<file path="config.mk">
export PLATFORM = ihp-sg13g2
export DESIGN_NAME = vc_input_requester_flat
export DESIGN_NICKNAME = d
export VERILOG_FILES = /design/src/rtl/vc_router_pkg.sv /design/src/rtl/vc_input_requester_if.sv /design/src/rtl/vc_fifo.sv /design/src/rtl/vc_input_requester.sv /design/src/flat_wrapper.sv
export SDC_FILE = /design/constraint.sdc
export NUM_CORES = 1
export LEC_CHECK = 0
export ABC_AREA = 1
export BUFFER_PORTS_ARGS = -buffer_cell sg13g2_buf_2
export CAP_MARGIN = 20
export CORE_ASPECT_RATIO = 1.4
export CORE_MARGIN = 20
export CORE_UTILIZATION = 40
export CTS_CLUSTER_SIZE = 4
export DETAILED_ROUTE_END_ITERATION = 7
export PLACE_DENSITY = 0.7
export SLEW_MARGIN = 40
export SYNTH_ARGS = -nofsm -noshare
export SYNTH_HDL_FRONTEND = slang
export SYNTH_SLANG_ARGS = --single-unit
</file>
<file path="constraint.sdc">
create_clock -name clk -period 1.53 [get_ports clk]
set_input_delay 0.2295 -clock clk [delete_from_list [all_inputs] [get_ports clk]]
set_output_delay 0.2295 -clock clk [all_outputs]
set_load 0.02 [all_outputs]
</file>
<file path="src/rtl/vc_router_pkg.sv">
// Shared types and default sizing for the virtual-channel router.
// Sizing constants only; no logic lives here.
package vc_router_pkg;
  localparam int NUM_VCS    = 4;
  localparam int DEPTH      = 4;
  localparam int CREDITS    = 4;
  localparam int FLIT_WIDTH = 32;
  localparam int VC_W       = (NUM_VCS > 1) ? $clog2(NUM_VCS) : 1;

  typedef logic [FLIT_WIDTH-1:0] flit_t;
  typedef logic [VC_W-1:0]       vc_id_t;
endpackage

</file>
<file path="src/rtl/vc_input_requester_if.sv">
// Link, request/grant and credit signals of one router input port.
// master = the requester itself, slave = its environment (upstream, arbiter, downstream).
interface vc_input_requester_if #(
  parameter int NUM_VCS    = vc_router_pkg::NUM_VCS,
  parameter int FLIT_WIDTH = vc_router_pkg::FLIT_WIDTH
);
  localparam int VW = (NUM_VCS > 1) ? $clog2(NUM_VCS) : 1;

  logic                  in_valid;
  logic [VW-1:0]         in_vc;
  logic [FLIT_WIDTH-1:0] in_flit;
  logic [NUM_VCS-1:0]    requests;
  logic [NUM_VCS-1:0]    grants;
  logic                  out_valid;
  logic [VW-1:0]         out_vc;
  logic [FLIT_WIDTH-1:0] out_flit;
  logic                  credit_in_valid;
  logic [VW-1:0]         credit_in_vc;
  logic                  credit_out_valid;
  logic [VW-1:0]         credit_out_vc;
  logic                  err;

  modport master (
    input  in_valid, in_vc, in_flit, grants, credit_in_valid, credit_in_vc,
    output requests, out_valid, out_vc, out_flit, credit_out_valid, credit_out_vc, err
  );

  modport slave (
    output in_valid, in_vc, in_flit, grants, credit_in_valid, credit_in_vc,
    input  requests, out_valid, out_vc, out_flit, credit_out_valid, credit_out_vc, err
  );
endinterface

</file>
<file path="src/rtl/vc_fifo.sv">
// Single-VC circular flit buffer; written flit visible at head next cycle.
// No internal backpressure: caller must not push when full nor pop when empty.
module vc_fifo #(
  parameter int DEPTH      = vc_router_pkg::DEPTH,
  parameter int FLIT_WIDTH = vc_router_pkg::FLIT_WIDTH
) (
  input  logic                  clk,
  input  logic                  reset,
  input  logic                  push_i,
  input  logic                  pop_i,
  input  logic [FLIT_WIDTH-1:0] dat_i,
  output logic [FLIT_WIDTH-1:0] head_o,
  output logic                  empty_o,
  output logic                  full_o
);
  localparam int PW = $clog2(DEPTH);
  localparam int OW = $clog2(DEPTH + 1);

  logic [FLIT_WIDTH-1:0] mem_q [DEPTH];
  logic [PW-1:0]         wr_q, wr_d, rd_q, rd_d;
  logic [OW-1:0]         cnt_q, cnt_d;

  // Explicit wrap so non-power-of-two depths work.
  function automatic logic [PW-1:0] next_ptr(input logic [PW-1:0] p);
    return (p == PW'(DEPTH - 1)) ? '0 : p + PW'(1);
  endfunction

  always_comb begin
    wr_d  = push_i ? next_ptr(wr_q) : wr_q;
    rd_d  = pop_i  ? next_ptr(rd_q) : rd_q;
    cnt_d = cnt_q;
    if (push_i && !pop_i)      cnt_d = cnt_q + OW'(1);
    else if (!push_i && pop_i) cnt_d = cnt_q - OW'(1);
  end

  always_ff @(posedge clk or negedge reset) begin
    if (!reset) begin
      wr_q  <= '0;
      rd_q  <= '0;
      cnt_q <= '0;
    end else begin
      wr_q  <= wr_d;
      rd_q  <= rd_d;
      cnt_q <= cnt_d;
    end
  end

  always_ff @(posedge clk) begin
    if (push_i) mem_q[wr_q] <= dat_i;
  end

  assign head_o  = mem_q[rd_q];
  assign empty_o = (cnt_q == '0);
  assign full_o  = (cnt_q == OW'(DEPTH));
endmodule

</file>
<file path="src/rtl/vc_input_requester.sv">
// Per-input-port VC buffers + request generator; granted head leaves combinationally, pops at the edge.
// Requests need a buffered flit and a downstream credit; upstream is credit-limited, overflow is dropped and flagged.
module vc_input_requester #(
  parameter int NUM_VCS    = vc_router_pkg::NUM_VCS,
  parameter int DEPTH      = vc_router_pkg::DEPTH,
  parameter int FLIT_WIDTH = vc_router_pkg::FLIT_WIDTH,
  parameter int CREDITS    = vc_router_pkg::CREDITS
) (
  input  logic                 clk,
  input  logic                 reset,
  vc_input_requester_if.master bus
);
  localparam int VW = (NUM_VCS > 1) ? $clog2(NUM_VCS) : 1;
  localparam int CW = $clog2(CREDITS + 1);

  logic [NUM_VCS-1:0]    push, pop, empty, full, req;
  logic [FLIT_WIDTH-1:0] head [NUM_VCS];
  logic [CW-1:0]         cred_q [NUM_VCS];
  logic [CW-1:0]         cred_d [NUM_VCS];
  logic                  err_q, err_d;
  logic                  cr_vld_q, cr_vld_d;
  logic [VW-1:0]         cr_vc_q, cr_vc_d;
  logic                  gnt_onehot, accept, reject;
  logic [VW-1:0]         gnt_idx;
  logic                  full_err, sat_err;

  genvar g;
  generate
    for (g = 0; g < NUM_VCS; g++) begin : g_vc
      vc_fifo #(.DEPTH(DEPTH), .FLIT_WIDTH(FLIT_WIDTH)) u_fifo (
        .clk     (clk),
        .reset   (reset),
        .push_i  (push[g]),
        .pop_i   (pop[g]),
        .dat_i   (bus.in_flit),
        .head_o  (head[g]),
        .empty_o (empty[g]),
        .full_o  (full[g])
      );
    end
  endgenerate

  // Registered state only, so grants can never loop back into requests.
  always_comb begin
    req = '0;
    for (int v = 0; v < NUM_VCS; v++) req[v] = !empty[v] && (cred_q[v] != '0);
  end

  always_comb begin
    gnt_onehot = (bus.grants != '0) && ((bus.grants & (bus.grants - NUM_VCS'(1))) == '0);
    accept     = gnt_onehot && ((bus.grants & ~req) == '0);
    reject     = (bus.grants != '0) && !accept;
    gnt_idx    = '0;
    for (int v = 0; v < NUM_VCS; v++) begin
      if (bus.grants[v]) gnt_idx = VW'(v);
    end
    pop = accept ? bus.grants : '0;
  end

  always_comb begin
    push     = '0;
    full_err = 1'b0;
    for (int v = 0; v < NUM_VCS; v++) begin
      if (bus.in_valid && (bus.in_vc == VW'(v))) begin
        push[v]  = !full[v];
        full_err = full_err | full[v];
      end
    end
  end

  // Credit-in and consume on the same VC cancel out, which also avoids a false saturation.
  always_comb begin
    sat_err = 1'b0;
    for (int v = 0; v < NUM_VCS; v++) begin
      cred_d[v] = cred_q[v];
      if (bus.credit_in_valid && (bus.credit_in_vc == VW'(v)) && !pop[v]) begin
        if (cred_q[v] == CW'(CREDITS)) sat_err = 1'b1;
        else                           cred_d[v] = cred_q[v] + CW'(1);
      end else if (pop[v] && !(bus.credit_in_valid && (bus.credit_in_vc == VW'(v)))) begin
        cred_d[v] = cred_q[v] - CW'(1);
      end
    end
    err_d    = err_q | full_err | reject | sat_err;
    cr_vld_d = accept;
    cr_vc_d  = accept ? gnt_idx : '0;
  end

  always_ff @(posedge clk or negedge reset) begin
    if (!reset) begin
      for (int v = 0; v < NUM_VCS; v++) cred_q[v] <= CW'(CREDITS);
      err_q    <= 1'b0;
      cr_vld_q <= 1'b0;
      cr_vc_q  <= '0;
    end else begin
      for (int v = 0; v < NUM_VCS; v++) cred_q[v] <= cred_d[v];
      err_q    <= err_d;
      cr_vld_q <= cr_vld_d;
      cr_vc_q  <= cr_vc_d;
    end
  end

  assign bus.requests         = req;
  assign bus.out_valid        = accept;
  assign bus.out_vc           = accept ? gnt_idx : '0;
  assign bus.out_flit         = accept ? head[gnt_idx] : '0;
  assign bus.credit_out_valid = cr_vld_q;
  assign bus.credit_out_vc    = cr_vc_q;
  assign bus.err              = err_q;
endmodule

</file>
<file path="src/flat_wrapper.sv">
// flat-port wrapper written by rule: the top's interface ports become plain ports
module vc_input_requester_flat 
#(
  parameter int NUM_VCS    = vc_router_pkg::NUM_VCS,
  parameter int DEPTH      = vc_router_pkg::DEPTH,
  parameter int FLIT_WIDTH = vc_router_pkg::FLIT_WIDTH,
  parameter int CREDITS    = vc_router_pkg::CREDITS
)
  (clk, reset, bus_in_valid, bus_in_vc, bus_in_flit, bus_grants, bus_credit_in_valid, bus_credit_in_vc, bus_requests, bus_out_valid, bus_out_vc, bus_out_flit, bus_credit_out_valid, bus_credit_out_vc, bus_err);
  vc_input_requester_if #(.NUM_VCS(NUM_VCS), .FLIT_WIDTH(FLIT_WIDTH)) bus_i ();
  input  logic clk;
  input  logic reset;
  input wire logic [$bits(bus_i.in_valid)-1:0] bus_in_valid;
  input wire logic [$bits(bus_i.in_vc)-1:0] bus_in_vc;
  input wire logic [$bits(bus_i.in_flit)-1:0] bus_in_flit;
  input wire logic [$bits(bus_i.grants)-1:0] bus_grants;
  input wire logic [$bits(bus_i.credit_in_valid)-1:0] bus_credit_in_valid;
  input wire logic [$bits(bus_i.credit_in_vc)-1:0] bus_credit_in_vc;
  output wire logic [$bits(bus_i.requests)-1:0] bus_requests;
  output wire logic [$bits(bus_i.out_valid)-1:0] bus_out_valid;
  output wire logic [$bits(bus_i.out_vc)-1:0] bus_out_vc;
  output wire logic [$bits(bus_i.out_flit)-1:0] bus_out_flit;
  output wire logic [$bits(bus_i.credit_out_valid)-1:0] bus_credit_out_valid;
  output wire logic [$bits(bus_i.credit_out_vc)-1:0] bus_credit_out_vc;
  output wire logic [$bits(bus_i.err)-1:0] bus_err;
  assign bus_i.in_valid = bus_in_valid;
  assign bus_i.in_vc = bus_in_vc;
  assign bus_i.in_flit = bus_in_flit;
  assign bus_i.grants = bus_grants;
  assign bus_i.credit_in_valid = bus_credit_in_valid;
  assign bus_i.credit_in_vc = bus_credit_in_vc;
  assign bus_requests = bus_i.requests;
  assign bus_out_valid = bus_i.out_valid;
  assign bus_out_vc = bus_i.out_vc;
  assign bus_out_flit = bus_i.out_flit;
  assign bus_credit_out_valid = bus_i.credit_out_valid;
  assign bus_credit_out_vc = bus_i.credit_out_vc;
  assign bus_err = bus_i.err;
  vc_input_requester #(.NUM_VCS(NUM_VCS), .DEPTH(DEPTH), .FLIT_WIDTH(FLIT_WIDTH), .CREDITS(CREDITS)) u_core (.clk(clk), .reset(reset), .bus(bus_i));
endmodule
</file>
<file path="ihp-sg13g2_excerpts/config.mk">
# Excerpt of ihp-sg13g2/config.mk
# The design's config.mk overrides what is set with ?=.
export DONT_USE_CELLS += \
sg13g2_lgcp_1 \
sg13g2_sighold \
sg13g2_slgcp_1 \
sg13g2_dfrbp_2
export CORE_MARGIN ?= 17.5
export PLACE_DENSITY ?= 0.65
export MIN_ROUTING_LAYER    ?= Metal2
export MAX_ROUTING_LAYER    ?= Metal5
</file>
<file path="ihp-sg13g2_excerpts/tech.lef">
# Excerpt of ihp-sg13g2/lef/sg13g2_tech.lef
LAYER Metal1
  TYPE ROUTING ;
  DIRECTION HORIZONTAL ;
  PITCH 0.42 ;
  WIDTH 0.16 ;
END Metal1
LAYER Metal2
  TYPE ROUTING ;
  DIRECTION VERTICAL ;
  PITCH 0.48 ;
  WIDTH 0.20 ;
END Metal2
LAYER Metal3
  TYPE ROUTING ;
  DIRECTION HORIZONTAL ;
  PITCH 0.42 ;
  WIDTH 0.20 ;
END Metal3
LAYER Metal4
  TYPE ROUTING ;
  DIRECTION VERTICAL ;
  PITCH 0.48 ;
  WIDTH 0.20 ;
END Metal4
LAYER Metal5
  TYPE ROUTING ;
  DIRECTION HORIZONTAL ;
  PITCH 0.42 ;
  WIDTH 0.20 ;
END Metal5
# Excerpt of ihp-sg13g2/lef/sg13g2_stdcell.lef
SITE CoreSite
  CLASS CORE ;
  SIZE 0.48 BY 3.78 ;
END CoreSite
</file>
<file path="ihp-sg13g2_excerpts/setRC.tcl">
# Excerpt of ihp-sg13g2/setRC.tcl
# Resistance in kohm and capacitance in pF, per um of wire. Final timing uses extracted values instead.
set_layer_rc -layer Metal2 -resistance 2.53519E-03 -capacitance 1.69121E-04
set_layer_rc -layer Metal3 -resistance 1.54329E-03 -capacitance 1.82832E-04
set_layer_rc -layer Metal4 -resistance 6.31424E-04 -capacitance 1.66454E-04
set_layer_rc -layer Metal5 -resistance 6.84051E-04 -capacitance 8.57431E-05
set_wire_rc -signal -resistance 2.07259E-03 -capacitance 1.73072E-04
set_wire_rc -clock -resistance 2.48603E-03 -capacitance 1.44812E-04
</file>
<file path="ihp-sg13g2_excerpts/cells.lib">
/* Excerpt of the cell library that the flow read, with its values unchanged. Cells: for some kinds
   of gate, the type with the most instances after synthesis (run 1). It also covers part of the
   worst setup path after synthesis (run 1). Some of that path's arcs have their delay table, with
   only the index points near the path's slews and loads. Of an arc's conditions, only those that
   set its delay on the path are kept. The other tables are samples, cut to their first index
   points. Other cells, attributes and tables are omitted. */
/* ihp-sg13g2/lib/sg13g2_stdcell_typ_1p20V_25C.lib */
library (sg13g2_stdcell_typ_1p20V_25C) {
  delay_model : table_lookup;
  capacitive_load_unit (1,pf);
  leakage_power_unit : "1pW";
  time_unit : "1ns";
  voltage_unit : "1V";
  nom_temperature : 25;
  nom_voltage : 1.2;
  operating_conditions (sg13g2_stdcell_typ_1p20V_25C) {
    process : 1;
    temperature : 25;
    voltage : 1.2;
  }
  lu_table_template (TIMING_DELAY_7x7ds1) {
    variable_1 : input_net_transition;
    variable_2 : total_output_net_capacitance;
  }
  power_lut_template (passive_POWER_7x1ds1) {
    variable_1 : input_transition_time;
  }
  cell (sg13g2_a21oi_1) {
    area : 9.072;
    cell_leakage_power : 114.477;
    pin (Y) {
      direction : "output";
      function : "!((A1*A2)+B1)";
      max_capacitance : 0.3;
    }
    pin (A1) {
      direction : "input";
      capacitance : 0.00301392;
    }
    pin (A2) {
      direction : "input";
      capacitance : 0.00304949;
    }
    pin (B1) {
      direction : "input";
      capacitance : 0.00287829;
    }
  }
  cell (sg13g2_a221oi_1) {
    area : 14.5152;
    pin (Y) {
      direction : "output";
      function : "!((A1*A2)+(B1*B2)+C1)";
      max_capacitance : 0.3;
      timing () {
        related_pin : "C1";
        timing_sense : negative_unate;
        timing_type : combinational;
        when : "(!A1 * !A2 * B1 * !B2)";
        cell_rise (TIMING_DELAY_7x7ds1) {
          index_1 ("0.0186, 0.0966");
          index_2 ("0.001, 0.0234");
          values ( \
            "0.0608354, 0.227885", \
            "0.0892334, 0.26018" \
          );
        }
      }
    }
    pin (A1) {
      direction : "input";
      capacitance : 0.00296655;
    }
    pin (A2) {
      direction : "input";
      capacitance : 0.00300247;
    }
    pin (B1) {
      direction : "input";
      capacitance : 0.00292453;
    }
    pin (B2) {
      direction : "input";
      capacitance : 0.00302059;
    }
    pin (C1) {
      direction : "input";
      capacitance : 0.0028559;
    }
  }
  cell (sg13g2_buf_1) {
    area : 7.2576;
    pin (X) {
      direction : "output";
      function : "A";
      max_capacitance : 0.3;
      timing () {
        related_pin : "A";
        timing_sense : positive_unate;
        timing_type : combinational;
        cell_fall (TIMING_DELAY_7x7ds1) {
          index_1 ("0.0186, 0.0966");
          index_2 ("0.0234, 0.039, 0.0648");
          values ( \
            "0.107891, 0.142774, 0.200168", \
            "0.142136, 0.177085, 0.234525" \
          );
        }
      }
    }
    pin (A) {
      direction : "input";
      capacitance : 0.00226339;
    }
  }
  cell (sg13g2_buf_2) {
    area : 9.072;
    pin (X) {
      direction : "output";
      function : "A";
      max_capacitance : 0.6;
      timing () {
        related_pin : "A";
        timing_sense : positive_unate;
        timing_type : combinational;
        cell_fall (TIMING_DELAY_7x7ds1) {
          index_1 ("0.0186, 0.0966, 0.174");
          index_2 ("0.001, 0.0468, 0.078");
          values ( \
            "0.0610477, 0.122568, 0.157706", \
            "0.0973287, 0.160149, 0.195372", \
            "0.121182, 0.185907, 0.221283" \
          );
        }
      }
    }
    pin (A) {
      direction : "input";
      capacitance : 0.00261926;
    }
  }
  cell (sg13g2_buf_8) {
    area : 23.5872;
    pin (X) {
      direction : "output";
      function : "A";
      max_capacitance : 2.4;
      timing () {
        related_pin : "A";
        timing_sense : positive_unate;
        timing_type : combinational;
        cell_fall (TIMING_DELAY_7x7ds1) {
          index_1 ("0.0186, 0.0966");
          index_2 ("0.001, 0.1872");
          values ( \
            "0.0630408, 0.128584", \
            "0.100198, 0.166951" \
          );
        }
      }
    }
    pin (A) {
      direction : "input";
      capacitance : 0.00856578;
    }
  }
  cell (sg13g2_dfrbpq_1) {
    area : 48.9888;
    cell_leakage_power : 510.516;
    pin (Q) {
      direction : "output";
      function : "IQ";
      max_capacitance : 0.3;
    }
    pin (CLK) {
      direction : "input";
      capacitance : 0.00276968;
      internal_power () {
        rise_power (passive_POWER_7x1ds1) {
          index_1 ("0.0186, 0.0966");
          values ( \
            "0.0110468, 0.0106605" \
          );
        }
      }
    }
    pin (D) {
      direction : "input";
      capacitance : 0.00141962;
    }
    pin (RESET_B) {
      direction : "input";
      capacitance : 0.00508666;
    }
    ff (IQ,IQN) {
      clear : "RESET_B'";
      clocked_on : "CLK";
      next_state : "D";
    }
  }
  cell (sg13g2_inv_1) {
    area : 5.4432;
    cell_leakage_power : 63.0032;
    pin (Y) {
      direction : "output";
      function : "!(A)";
      max_capacitance : 0.3;
    }
    pin (A) {
      direction : "input";
      capacitance : 0.00286745;
    }
  }
  cell (sg13g2_nand2_1) {
    area : 7.2576;
    cell_leakage_power : 81.2456;
    pin (Y) {
      direction : "output";
      function : "!(A*B)";
      max_capacitance : 0.3;
    }
    pin (A) {
      direction : "input";
      capacitance : 0.00288593;
    }
    pin (B) {
      direction : "input";
      capacitance : 0.00297812;
    }
  }
  cell (sg13g2_nand2_2) {
    area : 10.8864;
    pin (Y) {
      direction : "output";
      function : "!(A*B)";
      max_capacitance : 0.6;
      timing () {
        related_pin : "B";
        timing_sense : negative_unate;
        timing_type : combinational;
        cell_fall (TIMING_DELAY_7x7ds1) {
          index_1 ("0.0186, 0.0966");
          index_2 ("0.001, 0.0468");
          values ( \
            "0.0335398, 0.133185", \
            "0.0573555, 0.170153" \
          );
        }
      }
    }
    pin (A) {
      direction : "input";
      capacitance : 0.00559162;
    }
    pin (B) {
      direction : "input";
      capacitance : 0.00571313;
    }
  }
  cell (sg13g2_nor2_2) {
    area : 10.8864;
    pin (Y) {
      direction : "output";
      function : "!(A+B)";
      max_capacitance : 0.3;
      timing () {
        related_pin : "B";
        timing_sense : negative_unate;
        timing_type : combinational;
        cell_rise (TIMING_DELAY_7x7ds1) {
          index_1 ("0.0186, 0.0966");
          index_2 ("0.001, 0.0234");
          values ( \
            "0.0310609, 0.0993172", \
            "0.0515849, 0.133242" \
          );
        }
      }
    }
    pin (A) {
      direction : "input";
      capacitance : 0.00580332;
    }
    pin (B) {
      direction : "input";
      capacitance : 0.00560432;
    }
  }
  cell (sg13g2_o21ai_1) {
    area : 9.072;
    cell_leakage_power : 126.64;
    pin (Y) {
      direction : "output";
      function : "!((A1+A2)*B1)";
      max_capacitance : 0.3;
    }
    pin (A1) {
      direction : "input";
      capacitance : 0.00337155;
    }
    pin (A2) {
      direction : "input";
      capacitance : 0.0033406;
    }
    pin (B1) {
      direction : "input";
      capacitance : 0.00320963;
    }
  }
  cell (sg13g2_xor2_1) {
    area : 14.5152;
    pin (X) {
      direction : "output";
      function : "(A^B)";
      max_capacitance : 0.3;
      timing () {
        related_pin : "B";
        timing_sense : positive_unate;
        timing_type : combinational;
        when : "!A";
        cell_rise (TIMING_DELAY_7x7ds1) {
          index_1 ("0.0186, 0.0966, 0.174");
          index_2 ("0.001, 0.0234");
          values ( \
            "0.0748588, 0.203347", \
            "0.106176, 0.236836", \
            "0.127468, 0.258204" \
          );
        }
      }
    }
    pin (A) {
      direction : "input";
      capacitance : 0.00574527;
    }
    pin (B) {
      direction : "input";
      capacitance : 0.00513561;
    }
  }
}
</file>
After elaboration in Yosys (flattened, before gate mapping). Memories as Yosys holds them, arrays and structs flattened. Index checks and enable logic that the tools add are counted.

Word-level logic and storage cells: 223. Memories kept: 4. Output and inout bits: 43. Register bits after elaboration: 44. Bits in latches: 0. Input port bits: 44. Bits in writable memories: 512. Bits in read-only memories: 0.

Multipliers: 0. Div/mod/pow operators: 0. Multiplexer cells: 61. Reduce and logical (&&, ||, !) cells: 77. Order comparisons: 1. Shifts and indexed selects: 0. Add/subtract/negate cells: 25. Equal/unequal tests: 26. Bitwise operators: 10.

Memory list: u_core.g_vc[0].u_fifo.mem_q (words 4, bits a word 32, rd ports 1, clocked after memory_dff 0, write ports 1, RTL line vc_fifo.sv:19) `logic [FLIT_WIDTH-1:0] mem_q [DEPTH];`; u_core.g_vc[1].u_fifo.mem_q (words 4, bits a word 32, rd ports 1, clocked after memory_dff 0, write ports 1, RTL line vc_fifo.sv:19); u_core.g_vc[2].u_fifo.mem_q (words 4, bits a word 32, rd ports 1, clocked after memory_dff 0, write ports 1, RTL line vc_fifo.sv:19); u_core.g_vc[3].u_fifo.mem_q (words 4, bits a word 32, rd ports 1, clocked after memory_dff 0, write ports 1, RTL line vc_fifo.sv:19).

Operators with widths (count): $mux 32 (3); $bmux 32 s2 (1); $mux 3 (20); $logic_and 1x1->1 (31); $mux 1 (25); $add 3x1->3 const B (8); $eq 2x2->1 const B (12); $eq 3x3->1 const B (8); $sub 3x1->3 const B (8); $mux 2 (11); $logic_not 1->1 (21); $add 2x1->2 const B (8); $reduce_bool 2->1 (8); $logic_not 3->1 (4); $reduce_bool 3->1 (4); $and 4x4->4 (2); $logic_not 4->1 (2); $ne 2x2->1 const B (4); $reduce_and 2->1 (4); $or 1x1->1 (6); $eq 2x1->1 const B (2); $logic_not 2->1 (2); $mux 4 (1); $not 4->4 (1); 4 further kinds (4).

Depth between registers and ports, before layout. Gate-level depths: netlist (run 1).

Word-level depth: 18. Mapped depth: 16. Depth with buffers taken out: 14.

Cells and area by module. From an unflattened synthesis (run 1), not the netlist that was laid out.

Cells, all modules: 3073. Area, all modules: 49889.3 sq um.

By module, submodules not included: vc_fifo at u_core.g_vc[0].u_fifo ... (sequential area each 6613.5 sq um, times used 2, area an instance 11532.9 sq um, cells each 669); vc_fifo at u_core.g_vc[1].u_fifo (sequential area each 6613.5 sq um, times used 1, area an instance 11344.2 sq um, cells each 673); vc_fifo at u_core.g_vc[3].u_fifo (sequential area each 6613.5 sq um, times used 1, area an instance 11309.8 sq um, cells each 671); vc_input_requester (sequential area each 783.8 sq um, times used 1, area an instance 4169.4 sq um, cells each 391).

Worst setup path before layout (run 1). OpenSTA, ideal clock, no wires.

Path kind: input-to-output. Start: input port bus_grants[3]. End: output port bus_out_flit[23]. Stages: 11. Data required time: 1.300 ns. Arrival: 1.294 ns. Path buffers: 5. Path slack: 0.007 ns. Path through: buf_8 -> nor2_2 -> buf_8 -> xor2_1 -> nand2_2 -> nor2_2 -> nand2_2 -> buf_8 -> buf_2 -> buf_1 -> a221oi_1.

Word-level cells in the longest chain between the ends: 6. Elaborated cells between the ends (all ways): 14. Classes of those cells: add/sub (1); mux (5); bitwise (3); reduce/logical (5).

Ends and longest elaborated chain: start: declaration (RTL line flat_wrapper.sv:16) `input wire logic [$bits(bus_i.grants)-1:0] bus_grants;`; $sub 4x1->4 / $mux 2 (equally long branches) (RTL line vc_input_requester.sv:50, vc_input_requester.sv:55); $and 4x4->4 / $not 2->3 (equally long branches) (RTL line vc_input_requester.sv:50, vc_input_requester.sv:105); $logic_not 4->1 / $bmux 32 s2 (equally long branches) (RTL line vc_input_requester.sv:50, vc_input_requester.sv:105); $logic_and 1x1->1 / $mux 32 (equally long branches) (RTL line vc_input_requester.sv:50, vc_input_requester.sv:105); $logic_and 1x1->1 / $mux 32 (equally long branches) (RTL line vc_input_requester.sv:51, vc_input_requester.sv:105); $mux 32 * (RTL line vc_input_requester.sv:105) `assign bus.out_flit = accept ? head[gnt_idx] : '0;`; end: declaration (RTL line flat_wrapper.sv:22) `output wire logic [$bits(bus_i.out_flit)-1:0] bus_out_flit;`.

Mark *: on every way between the ends. The rest lies on a longest branch, timed or not. The select of a mux whose other input is x is not followed.

Worst setup path after layout (run 1).
Start: register u_core.g_vc[2].u_fifo.rd_q[0]. End: output port bus_out_flit[31].

Word-level cells in the longest chain between the ends: 5.

Ends and longest elaborated chain: start: declaration (RTL line vc_fifo.sv:20) `logic [PW-1:0] wr_q, wr_d, rd_q, rd_d;`; start signal: assignment (RTL line vc_fifo.sv:43) `rd_q <= rd_d;`; $mem_v2 4x32; $bmux 32 s2 (RTL line vc_input_requester.sv:105); $mux 32 (not written as such) (2 in series) (RTL line vc_input_requester.sv:105); $mux 32 (RTL line vc_input_requester.sv:105).

No other way between the ends. The select of a mux whose other input is x is not followed.

Use of the excerpt's cells after synthesis (run 1).
Cells by type: o21ai_1 (count 736, total area 6677.0 sq um); nand2_1 (count 677, total area 4913.4 sq um); dfrbpq_1 (count 556, total area 27237.8 sq um); inv_1 (count 198, total area 1077.8 sq um); a21oi_1 (count 179, total area 1623.9 sq um); buf_1 (count 159, total area 1154.0 sq um); buf_2 (count 90, total area 816.5 sq um); a221oi_1 (count 46, total area 667.7 sq um); nor2_2 (count 12, total area 130.6 sq um); nand2_2 (count 11, total area 119.8 sq um); xor2_1 (count 8, total area 116.1 sq um); buf_8 (count 4, total area 94.3 sq um); other types (18) (count 366, total area 3471.4 sq um); total (count 3042, total area 48100.2 sq um).

Slew, load and delay along the worst setup path after synthesis (run 1). OpenSTA, ideal clock, no wires.

Path kind: input-to-output. Arrival at the input port: 0.2295 ns.

Arc by arc: buf_8 (timing arc A to X, transitions fall to fall, slew at the input 0.0000 ns, fanout 7, load capacitance 0.0259 pF, cell delay 0.0629 ns, output arrival 0.2924 ns); nor2_2 (timing arc A to Y, transitions fall to rise, slew at the input 0.0246 ns, fanout 1, load capacitance 0.0087 pF, cell delay 0.0644 ns, output arrival 0.3568 ns); buf_8 (timing arc A to X, transitions rise to rise, slew at the input 0.0538 ns, fanout 10, load capacitance 0.0279 pF, cell delay 0.0835 ns, output arrival 0.4403 ns); xor2_1 (timing arc B to X, transitions rise to rise, slew at the input 0.0289 ns, fanout 1, load capacitance 0.0060 pF, cell delay 0.1075 ns, output arrival 0.5478 ns); nand2_2 (timing arc B to Y, transitions rise to fall, slew at the input 0.0813 ns, fanout 1, load capacitance 0.0055 pF, cell delay 0.0634 ns, output arrival 0.6112 ns); nor2_2 (timing arc B to Y, transitions fall to rise, slew at the input 0.0353 ns, fanout 3, load capacitance 0.0122 pF, cell delay 0.0710 ns, output arrival 0.6822 ns); nand2_2 (timing arc B to Y, transitions rise to fall, slew at the input 0.0701 ns, fanout 1, load capacitance 0.0084 pF, cell delay 0.0668 ns, output arrival 0.7490 ns); buf_8 (timing arc A to X, transitions fall to fall, slew at the input 0.0457 ns, fanout 4, load capacitance 0.0163 pF, cell delay 0.0814 ns, output arrival 0.8303 ns); buf_2 (timing arc A to X, transitions fall to fall, slew at the input 0.0227 ns, fanout 10, load capacitance 0.0267 pF, cell delay 0.0975 ns, output arrival 0.9278 ns); buf_1 (timing arc A to X, transitions fall to fall, slew at the input 0.0530 ns, fanout 10, load capacitance 0.0279 pF, cell delay 0.1331 ns, output arrival 1.0609 ns); a221oi_1 (timing arc C1 to Y, transitions fall to rise, slew at the input 0.0935 ns, fanout 1, load capacitance 0.0200 pF, cell delay 0.2330 ns, output arrival 1.2939 ns).

Arrival: 1.2939 ns. Data required time: 1.3005 ns. Path slack: 0.0066 ns.

==> results of run 1 <==
placed cells by master (no fill, tap or decap), types with 4 or more instances in the layout:
cell      count
nor2b_1      33
nor3_1       18
a21oi_2      21
buf_4        61
buf_16      218
dfrbpq_1    540
nor2_1       66
and3_1        4
nor2_2       25
nand2_2      24
buf_1       308
o21ai_1     736
tiehi       512
xnor2_1      26
a21oi_1     158
buf_2       183
inv_4         9
xor2_1        8
nand2b_1     54
a221oi_1     46
nand3_1      67
and2_1       24
inv_2         9
buf_8       101
nand2_1     664
dfrbpq_2     16
a22oi_1      35
inv_1       182
metrics by stage:
step                setup TNS [ps]  area [um^2]
finish                      -10050        67000
floorplan                        0        51800
global placement             -5400        56200
detailed placement           -6740        56200
global route                -17350        67000
CTS                         -11760        66300
worst min-delay path, cell delays in order:
cell and delay [ps]:
buf_2 60, inv_1 70, o21ai_1 70
what timing repair did:
| action | 4_1_cts | 5_1_grt |
|---|---|---|
| hold buffers | 2 | 0 |
| gates resized for setup | 122 | 90 |
| pin swaps | 50 | 54 |
| setup buffers | 39 | 29 |
| endpoints found under the setup margin | 37 | 100 |
| hold endpoints to repair | 2 | 0 |
| cloned | 0 | 0 |
registers in the layout, indices dropped and copies added (netlist names):
name                         flops
u_core.bus.credit_out_valid      1
u_core.bus.credit_out_vc         2
u_core.bus.err                   1
u_core.cred_q                   12
u_core.g_vc.u_fifo.cnt_q        12
u_core.g_vc.u_fifo.mem_q       512
u_core.g_vc.u_fifo.rd_q          8
u_core.g_vc.u_fifo.wr_q          8
worst min path at each step:
stage                                        from                                 end  slack, ps  depth (start not counted)
2_1_floorplan       u_core.g_vc[0].u_fifo.wr_q[0]       u_core.g_vc[0].u_fifo.wr_q[0]        260                          1
3_3_place_gp        u_core.g_vc[0].u_fifo.wr_q[0]       u_core.g_vc[0].u_fifo.wr_q[0]        270                          1
3_5_place_dp   u_core.g_vc[3].u_fifo.mem_q[3][27]  u_core.g_vc[3].u_fifo.mem_q[3][27]        280                          2
4_1_cts                            bus_in_flit[6]   u_core.g_vc[0].u_fifo.mem_q[3][6]         10                          3
5_1_grt                            bus_in_flit[6]   u_core.g_vc[0].u_fifo.mem_q[3][6]         30                          3
6_report                           bus_in_flit[6]   u_core.g_vc[0].u_fifo.mem_q[3][6]         80                          3
logic make-up (layout without fill, tap and decap cells):
kind of cell           count (synthesis)  count (layout)
XOR/XNOR                              34              34
AND/OR/NAND/NOR                      990             990
AO/OA/AOI/OAI                        997             997
buffers and inverters                464            1074
flip-flops                           556             556
other                                  1             512
per-layer routing:
| layer | global-route usage [%] | up-vias |
|---|---|---|
| Metal1 | - | 12335 |
| Metal2 | 26.7 | 11584 |
| Metal3 | 13.9 | 1089 |
| Metal4 | 0.612 | 11 |
| Metal5 | 0.0136 | - |
cell type report:
type / instances / share of cell area [%]
Clock buffer: 199 / 13.5
Tie cell: 512 / 5.55
Sequential cell: 556 / 40.7
Inverter: 201 / 1.75
Multi-Input combinational cell: 2021 / 26.5
Timing Repair Buffer: 674 / 12.0
power breakdown:
part	internal, W	switching [W]
Combinational	0.00732	0.00910
Sequential	0.0289	0.00248
Clock	0.0188	0.00646
==> summary.md, run 1 <==
| Metric | Value |
|---|---|
| Crit path time final | `1910 ps` |
| Filler cell count | `6072` |
| Vias in the first global route | `23.5k` |
| Final max-slew violation count | `0` |
| Failing checks | `max-fanout violations, negative setup slack` |
| Clock sinks | `556` |
| H-tree Lvls | `5` |
| # DRC | `0` |
| CP Cell Sequence | `buf_2 -> buf_16 -> buf_8 -> buf_8 -> a21oi_1 -> a221oi_1 -> nor2_1 -> a221oi_1 -> buf_2 -> buf_2` |
| CTS buffer count | `188` |
| Worst setup margin | `-378 ps` |
| Synthesized instance count | `3042` |
| CTS tree | `built` |
| RSZ-0062 raised after global routing | `true` |
| Cell variety after synth | `30` |
| Pin count of the biggest net entering global routing | `17` |
| Warning count from the yosys run | `1` |
| Wire length on Metal4 | `8580 um` |
| Endpoint kind of the worst setup timing path | `output pin` |
| Final setup viols | `45` |
| Top routing layer used | `Metal5` |
| Reg-to-reg endpoint | `u_core.cred_q[11]` |
| GRT Total Usage | `9.97%` |
| Post-synthesis compound-gate area fraction | `19.5%` |
| Most used DFF post-synth | `dfrbpq_1` |
| DRT antenna net count | `0` |
| WHS | `75.1 ps` |
| Post-synth top area share | `56.6%` |
| CP Max Fanout | `8` |
| Dpl ws | `-248 ps` |
| R2R Path Start | `u_core.g_vc[2].u_fifo.cnt_q[1]` |
| Num tapcells | `0` |
| Xor/xnor share of the synthesized area | `1.03%` |
| DR WL Metal3 | `45700 um` |
| Area grow syn2layout | `39.3%` |
| Startpoint Class | `flip-flop` |
| Initial DRC Count | `1726` |
| Max Clk Rate | `524 MHz` |
| Reported leakage power | `3810 nW` |
| Worst-Skew Late Latency | `390 ps` |
| CP dominant cell by count | `buf_2` |
| Main combinational cell family by area after synthesis | `compound AO/OA/AOI/OAI gates` |
| Ant. Diodes | `0` |
| Port Buffers | `86` |
| Maxcap violations | `0` |
| Crit Path Class | `flip-flop to output pin` |
| Peak supply drop | `61.0 mV` |
| Final nets | `4198` |
| Dpl cells | `3909` |
| R2R Setup Slk | `-80 ps` |
| Die H | `450 um` |
| Simple-gate share of the synthesized area | `16.0%` |
| Max-fanout violation count | `1` |
| Congestion Overflow GR | `0` |
| GPL Wtd Cong | `0.487` |
| WL/cell | `28.3 um` |
| Total I/O pin count | `87` |
| Pwr Total | `0.0731 W` |
| Synth Area per Inst | `15.8 um^2` |
| Initial core utilization | `40.6%` |
| CP bufs+invs | `6` |
| Routed WL | `118000 um` |
| Final period util | `125%` |
| Dpl hpwl | `86900 um` |
| Top cell types by occurrence after synthesis | `o21ai_1, nand2_1, dfrbpq_1` |
| Result of the run | `finished with violations` |
| Reg area | `27300 um^2` |
| Core Util, Final | `56.6%` |
| Relative max-transition margin | `86.4%` |
| Crit path largest cell delay | `230 ps` |
| Initial antenna violation count | `0` |
| #FFs+latches synth | `556` |
| Root buffer cell | `buf_16` |
| Worst Setup EP | `bus_out_flit[31]` |
| WP data arrival | `1680 ps` |
| Synth area leaders | `dfrbpq_1, o21ai_1, nand2_1, a21oi_1, buf_1` |
| Clk slew on worst S/H paths | `20 ps` |
| Fin cells | `4163` |
| CTS Buffer Depth | `4` |
| DIE WIDTH | `333 um` |
| Die area | `150000 um^2` |
| Pre-antenna DRT Iters | `5` |
| Core Area | `118000 um^2` |
| Power per cell area | `1090 nW/um^2` |
| Slowest CP cell | `a221oi_1` |
| Total number of vias | `25.0k` |
| Req. time, crit path | `1300 ps` |
| Post-synthesis mux area share | `0%` |
| Metal2 WL | `63300 um` |
| Sequential area share after synthesis | `56.6%` |
| Site Rows | `107` |
| Multi-input gate area | `17800 um^2` |
| Hold WC Path Type | `primary input to flip-flop` |
| Worst reg2reg path depth | `16` |
| Mapped Area | `48100 um^2` |
| Vias per cell | `6.01` |
| Critical path depth | `10` |
| Final hold viol count | `0` |
| Crit path max-delay family | `buffers and inverters` |
| Dominant cell type by area after synthesis | `dfrbpq_1` |
| Proportion of layout cells with a drive suffix above 1 | `16.2%` |
| Worst slew pin tran | `341 ps` |
| Clock Skew | `14.0 ps` |
| Worst setup path start | `u_core.g_vc[2].u_fifo.rd_q[0]` |
| First-pass GRT wire length | `173000 um` |
| Count leader, synth | `o21ai_1` |
Power figures use the tool's default switching activity.
==> run 2, diff against run 1 <==
==> constraint.sdc (replaced) <==
create_clock -name clk -period 1.53 [get_ports clk]
set_input_delay 0.153 -clock clk [delete_from_list [all_inputs] [get_ports clk]]
set_output_delay 0.153 -clock clk [all_outputs]
set_load 0.02 [all_outputs]
==> run 2 against run 1 <==
Compared with the run above:
- clock skew hardly changed
- critical path depth decreased by 1
- cell count rose by 0.58%
- sequential cell count stayed put
- die area stayed put
- clock power about the same
- global-route usage hardly changed
- register-to-register slack improved by 90 ps
- sequential power is essentially flat
- the run still ends with max-fanout violations, negative setup slack unresolved
==> summary.md, run 2 (synthesis gave the netlist of run 1 again) <==
| Metric | Value |
|---|---|
| Top Registers | `u_core.g_vc.u_fifo.mem_q (512), u_core.cred_q (12), u_core.g_vc.u_fifo.cnt_q (12)` |
| Crit path time final | `1830 ps` |
| Clock Skew | `13.9 ps` |
| Final setup viols | `35` |
| CTS tree | `built` |
| Crit path max-delay family | `buffers and inverters` |
| # DRC | `0` |
| Crit path largest cell delay | `300 ps` |
| Area grow syn2layout | `40.7%` |
| Initial DRC Count | `1914` |
| DRT antenna net count | `0` |
| Max Clk Rate | `547 MHz` |
| Dpl cells | `3897` |
| Relative max-transition margin | `75.0%` |
| Num tapcells | `0` |
| Die H | `450 um` |
| Root buffer cell | `buf_16` |
| Most frequent cells in the layout | `o21ai_1, nand2_1, dfrbpq_1, tiehi, buf_1` |
| Port Buffers | `86` |
| Total I/O pin count | `87` |
| DIE WIDTH | `333 um` |
| Dpl hpwl | `84900 um` |
| Max reg flops | `512` |
| Initial antenna violation count | `0` |
| Max-fanout violation count | `1` |
| Endpoint kind of the worst setup timing path | `output pin` |
| Routed WL | `118000 um` |
| Proportion of layout cells with a drive suffix above 1 | `17.2%` |
| Power per cell area | `1090 nW/um^2` |
| Core Util, Final | `57.2%` |
| Filler cell count | `6015` |
| First-pass GRT wire length | `173000 um` |
| Critical path depth | `9` |
| Peak supply drop | `27.8 mV` |
| Initial core utilization | `40.6%` |
| Vias in the first global route | `23.5k` |
| GRT Total Usage | `9.96%` |
| Worst reg2reg path depth | `17` |
| Startpoint Class | `flip-flop` |
| Total number of vias | `24.9k` |
| Final hold viol count | `0` |
| CP dominant cell by count | `buf_16` |
| Site Rows | `107` |
| Slowest CP cell | `a221oi_1` |
| Worst slew pin tran | `626 ps` |
| Die area | `150000 um^2` |
| H-tree Lvls | `5` |
| Reg area | `27300 um^2` |
| Congestion Overflow GR | `0` |
| R2R Path Start | `u_core.g_vc[3].u_fifo.cnt_q[0]` |
| Hold WC Path Type | `primary input to flip-flop` |
| Req. time, crit path | `1380 ps` |
| CTS Buffer Depth | `4` |
| Worst Hold Path Cells | `3` |
| Vias per cell | `5.94` |
| Maxcap violations | `0` |
| Min-delay src | `bus_in_flit[19]` |
| Pwr Total | `0.0737 W` |
| Ant. Diodes | `0` |
| Pin count of the biggest net entering global routing | `17` |
| CP bufs+invs | `4` |
| Clock sinks | `556` |
| WP data arrival | `1670 ps` |
| RSZ-0062 raised after global routing | `true` |
| Commonest non-fill, non-tap cell in the layout | `o21ai_1` |
| GPL Wtd Cong | `0.490` |
| Core Area | `118000 um^2` |
| Failing checks | `max-fanout violations, negative setup slack` |
| Final nets | `4222` |
| Worst setup path start | `u_core.g_vc[0].u_fifo.rd_q[1]` |
| WL/cell | `28.1 um` |
| Final max-slew violation count | `0` |
| Worst setup margin | `-297 ps` |
| Dpl ws | `-90.7 ps` |
| Biggest register | `u_core.g_vc.u_fifo.mem_q` |
| CP Cell Sequence | `nand2_2 -> inv_4 -> buf_16 -> buf_16 -> nand2_1 -> o21ai_1 -> nand2b_1 -> a221oi_1 -> buf_2` |
| Reported leakage power | `3780 nW` |
| CP Max Fanout | `6` |
| Clk slew on worst S/H paths | `20 ps` |
| Worst-Skew Late Latency | `390 ps` |
| Multi-input gate area | `17900 um^2` |
| Final period util | `119%` |
| CTS buffer count | `188` |
| Fin cells | `4187` |
| Result of the run | `finished with violations` |
| Pre-antenna DRT Iters | `5` |
| Crit Path Class | `flip-flop to output pin` |
[run 2: layout make-up]
class | instances | area share (%)
flip-flops and latches | 556 | 40.3
multi-input cells | 2021 | 26.4
clock buffers | 199 | 13.3
repair buffers | 698 | 12.7
tie cells | 512 | 5.49
inverters | 201 | 1.73
[run 2: stage by stage]
step	instance area (um^2)	TNS, ps	hold WS (ps)
after floorplan	51800	0	250
after global placement	55500	-716	275
after detailed placement	55500	-635	278
after CTS	67000	-11000	1.29
after global routing	67700	-12600	8.76
final	67700	-7110	42.4
[run 2: worst min-delay path: stages]
cell	delay (ps)
buf_2	60
inv_1	90
o21ai_1	90
[run 2: repair_timing]
action                                  4_1_cts  5_1_grt
pin swaps                                    60       71
gates resized for setup                     267      107
setup buffers                                79       34
endpoints found under the setup margin       37      192
endpoints found under the hold margin        12        0
hold buffers                                  8        0
cloned                                        0        0
[run 2: routing by layer]
layer | GRT usage, % | vias up | wire (um)
Metal4 | 0.806 | 12 | 8690
Metal5 | 0 | - | 87
Metal1 | - | 12374 | -
Metal2 | 26.8 | 11425 | 64100
Metal3 | 13.7 | 1061 | 44900
[run 2: power breakdown]
group / total (W) / switching [W] / internal [W]
sequential: 0.0314 / 0.00248 / 0.0289
clock: 0.0253 / 0.00646 / 0.0188
combinational: 0.0170 / 0.00921 / 0.00782
total: 0.0737 / 0.0181 / 0.0555
[run 2: worst paths after layout]
kind | end | slack (ps)
min in group asynchronous | u_core.g_vc[2].u_fifo.cnt_q[0] | 370
max in group asynchronous | u_core.g_vc[1].u_fifo.rd_q[1] | 680
setup / recovery | bus_out_flit[2] | -300
hold reg to reg | u_core.g_vc[3].u_fifo.mem_q[1][13] | 280
setup reg to reg | u_core.cred_q[11] | 10
hold / removal | u_core.g_vc[0].u_fifo.mem_q[0][19] | 40
==> run 3, diff against run 2 <==
--- a/config.mk
+++ b/config.mk
@@ -8,12 +8,14 @@
 export ABC_AREA = 1
 export BUFFER_PORTS_ARGS = -buffer_cell sg13g2_buf_2
 export CAP_MARGIN = 20
+export CELL_PAD_IN_SITES_DETAIL_PLACEMENT = 1
+export CELL_PAD_IN_SITES_GLOBAL_PLACEMENT = 2
 export CORE_ASPECT_RATIO = 1.4
 export CORE_MARGIN = 20
-export CORE_UTILIZATION = 40
+export CORE_UTILIZATION = 37
 export CTS_CLUSTER_SIZE = 4
 export DETAILED_ROUTE_END_ITERATION = 7
-export PLACE_DENSITY = 0.7
+export PLACE_DENSITY = 0.88
 export SLEW_MARGIN = 40
 export SYNTH_ARGS = -nofsm -noshare
 export SYNTH_HDL_FRONTEND = slang
==> run 3 against run 2 <==
Compared with the run above:
- the run still ends with max-fanout violations, negative setup slack unresolved
- cell area increased by 1.7%
- clock power about the same
- via count increased by 4.8%
- combinational power increased by 12%
==> summary.md, run 3 (synthesis gave the netlist of run 1 again) <==
| Metric | Value |
|---|---|
| Initial antenna violation count | `0` |
| Slowest CP cell | `o21ai_1` |
| GRT Total Usage | `11.1%` |
| Max reg flops | `512` |
| Routed WL | `144000 um` |
| Fin cells | `4224` |
| Max Clk Rate | `533 MHz` |
| Worst slew pin tran | `404 ps` |
| Reported leakage power | `3910 nW` |
| Root buffer cell | `buf_16` |
| Vias in the first global route | `25.6k` |
| Total I/O pin count | `87` |
| Max-fanout violation count | `1` |
| Relative max-transition margin | `83.9%` |
| Die area | `161000 um^2` |
| Final nets | `4259` |
| CTS tree | `built` |
| CTS buffer count | `188` |
| Worst-Skew Late Latency | `400 ps` |
| GPL Wtd Cong | `0.477` |
| Req. time, crit path | `1380 ps` |
| DIE WIDTH | `345 um` |
| # DRC | `0` |
| Vias per cell | `6.17` |
| Commonest non-fill, non-tap cell in the layout | `o21ai_1` |
| Area grow syn2layout | `43.1%` |
| CP Max Fanout | `3` |
| First-pass GRT wire length | `203000 um` |
| Total number of vias | `26.1k` |
| Initial DRC Count | `1873` |
| GRT Max-Usage Layer | `Metal2` |
| Crit Path Class | `flip-flop to output pin` |
| Proportion of layout cells with a drive suffix above 1 | `18.1%` |
| Pre-antenna DRT Iters | `5` |
| CP bufs+invs | `2` |
| Crit path time final | `1880 ps` |
| Crit path largest cell delay | `300 ps` |
| Worst Hold Path Cells | `3` |
| Startpoint Class | `flip-flop` |
| Hold WC Path Type | `primary input to flip-flop` |
| Congestion Overflow GR | `0` |
| Maxcap violations | `0` |
| DRT antenna net count | `0` |
| CP Cell Sequence | `nand2_2 -> buf_2 -> nand3_1 -> o21ai_1 -> o21ai_1 -> a221oi_1 -> buf_2` |
| Ant. Diodes | `0` |
| R2R Path Start | `u_core.cred_q[10]` |
| Final setup viols | `57` |
| Endpoint kind of the worst setup timing path | `output pin` |
| Area after DPL | `56100 um^2` |
| DR WL Metal3 | `53400 um` |
| Wire length on Metal4 | `8700 um` |
| H-tree Lvls | `5` |
| Reg-to-reg endpoint | `u_core.cred_q[5]` |
| Clock sinks | `556` |
| Worst setup margin | `-346 ps` |
| Dpl hpwl | `96100 um` |
| CTS Buffer Depth | `4` |
| Failing checks | `max-fanout violations, negative setup slack` |
| Num tapcells | `0` |
| Dpl cells | `3907` |
| Final hold viol count | `0` |
| Pwr Total | `0.0761 W` |
| Site Rows | `112` |
| WL/cell | `34.0 um` |
| WP data arrival | `1720 ps` |
| Hold path endpoint | `u_core.g_vc[0].u_fifo.mem_q[0][4]` |
| RSZ-0062 raised after global routing | `true` |
| Port Buffers | `86` |
| Most frequent cells in the layout | `o21ai_1, nand2_1, dfrbpq_1, tiehi, buf_1` |
| Pin count of the biggest net entering global routing | `17` |
| Power per cell area | `1110 nW/um^2` |
| Metal3 usage | `15.2%` |
| Core Area | `129000 um^2` |
| Crit path max-delay family | `compound AO/OA/AOI/OAI gates` |
| Grt Metal4 use | `0.737%` |
| Final max-slew violation count | `0` |
| Post-Layout Inst Area | `68800 um^2` |
| Metal2 Use GR | `30.0%` |
| Final period util | `123%` |
| Peak supply drop | `19.6 mV` |
| Top Registers | `u_core.g_vc.u_fifo.mem_q (512), u_core.cred_q (12), u_core.g_vc.u_fifo.cnt_q (12)` |
| Min-delay src | `bus_in_flit[4]` |
| Clk slew on worst S/H paths | `20 ps` |
| R2R Setup Slk | `-210 ps` |
| Die H | `467 um` |
| Metal2 WL | `81500 um` |
| Clock Skew | `19.7 ps` |
| Result of the run | `finished with violations` |
| Initial core utilization | `37.3%` |
| Biggest register | `u_core.g_vc.u_fifo.mem_q` |
| Worst reg2reg path depth | `16` |
==> run 3: cell count changes in the layout (fill, tap and decap cells not counted), sizes merged <==
cell         change
dlygate4sd3      +5
buf             +32
==> run 3: routing by layer <==
layer,share of wire [%],vias up
Metal1,-,12479
Metal2,57,12608
Metal3,37,961
Metal4,6.1,8
Metal5,0.026,-
==> run 3: worst min-delay path: stages <==
cell,delay (ps)
buf_2,60
inv_1,120
o21ai_1,90
==> run 3: area by class of cell <==
type	instances	area, um^2
repair buffers	735	9700
inverters	201	1200
tie cells	512	3720
flip-flops and latches	556	27300
multi-input cells	2021	17900
fillers	8370	60000
clock buffers	199	9030
==> run 3: stage by stage <==
| stage | hold WS [ps] | setup slack [ps] | util, % | TNS (ps) |
|---|---|---|---|---|
| 2_1_floorplan | 250 | 160 | - | 0 |
| 3_3_place_gp | 272 | -68.1 | 43.6 | -690 |
| 3_5_place_dp | 279 | -72.4 | 43.6 | -938 |
| 4_1_cts | 7.26 | -391 | 52.7 | -10400 |
| 5_1_grt | 14.5 | -513 | 53.4 | -21030 |
| 6_report | 65.0 | -346 | 53.4 | -11190 |
==> run 3: worst max path at each step <==
stage | cells after the start | to | from | slack, ps
after global placement | 12 | bus_out_flit[26] | bus_grants[2] | -70
final | 7 | bus_out_flit[22] | u_core.g_vc[0].u_fifo.rd_q[0] | -350
after global routing | 7 | bus_out_flit[22] | u_core.g_vc[0].u_fifo.rd_q[0] | -510
after CTS | 7 | bus_out_flit[8] | u_core.g_vc[2].u_fifo.rd_q[0] | -390
after detailed placement | 10 | bus_out_flit[15] | bus_grants[2] | -70
after floorplan | 11 | bus_out_flit[23] | bus_grants[3] | 160
==> run 3: power breakdown <==
group	internal, W	switching (W)	total (W)
registers	0.0289	0.00267	0.0315
clock network	0.0188	0.00673	0.0256
logic	0.00848	0.0105	0.0190
total	0.0562	0.0199	0.0761
==> run 3: what timing repair did <==
item / in CTS / in global routing
hold buffers: 13 / 0
setup buffers: 90 / 50
pin swaps: 83 / 81
endpoints found under the hold margin: 21 / 0
gates resized for setup: 265 / 133
endpoints found under the setup margin: 41 / 228
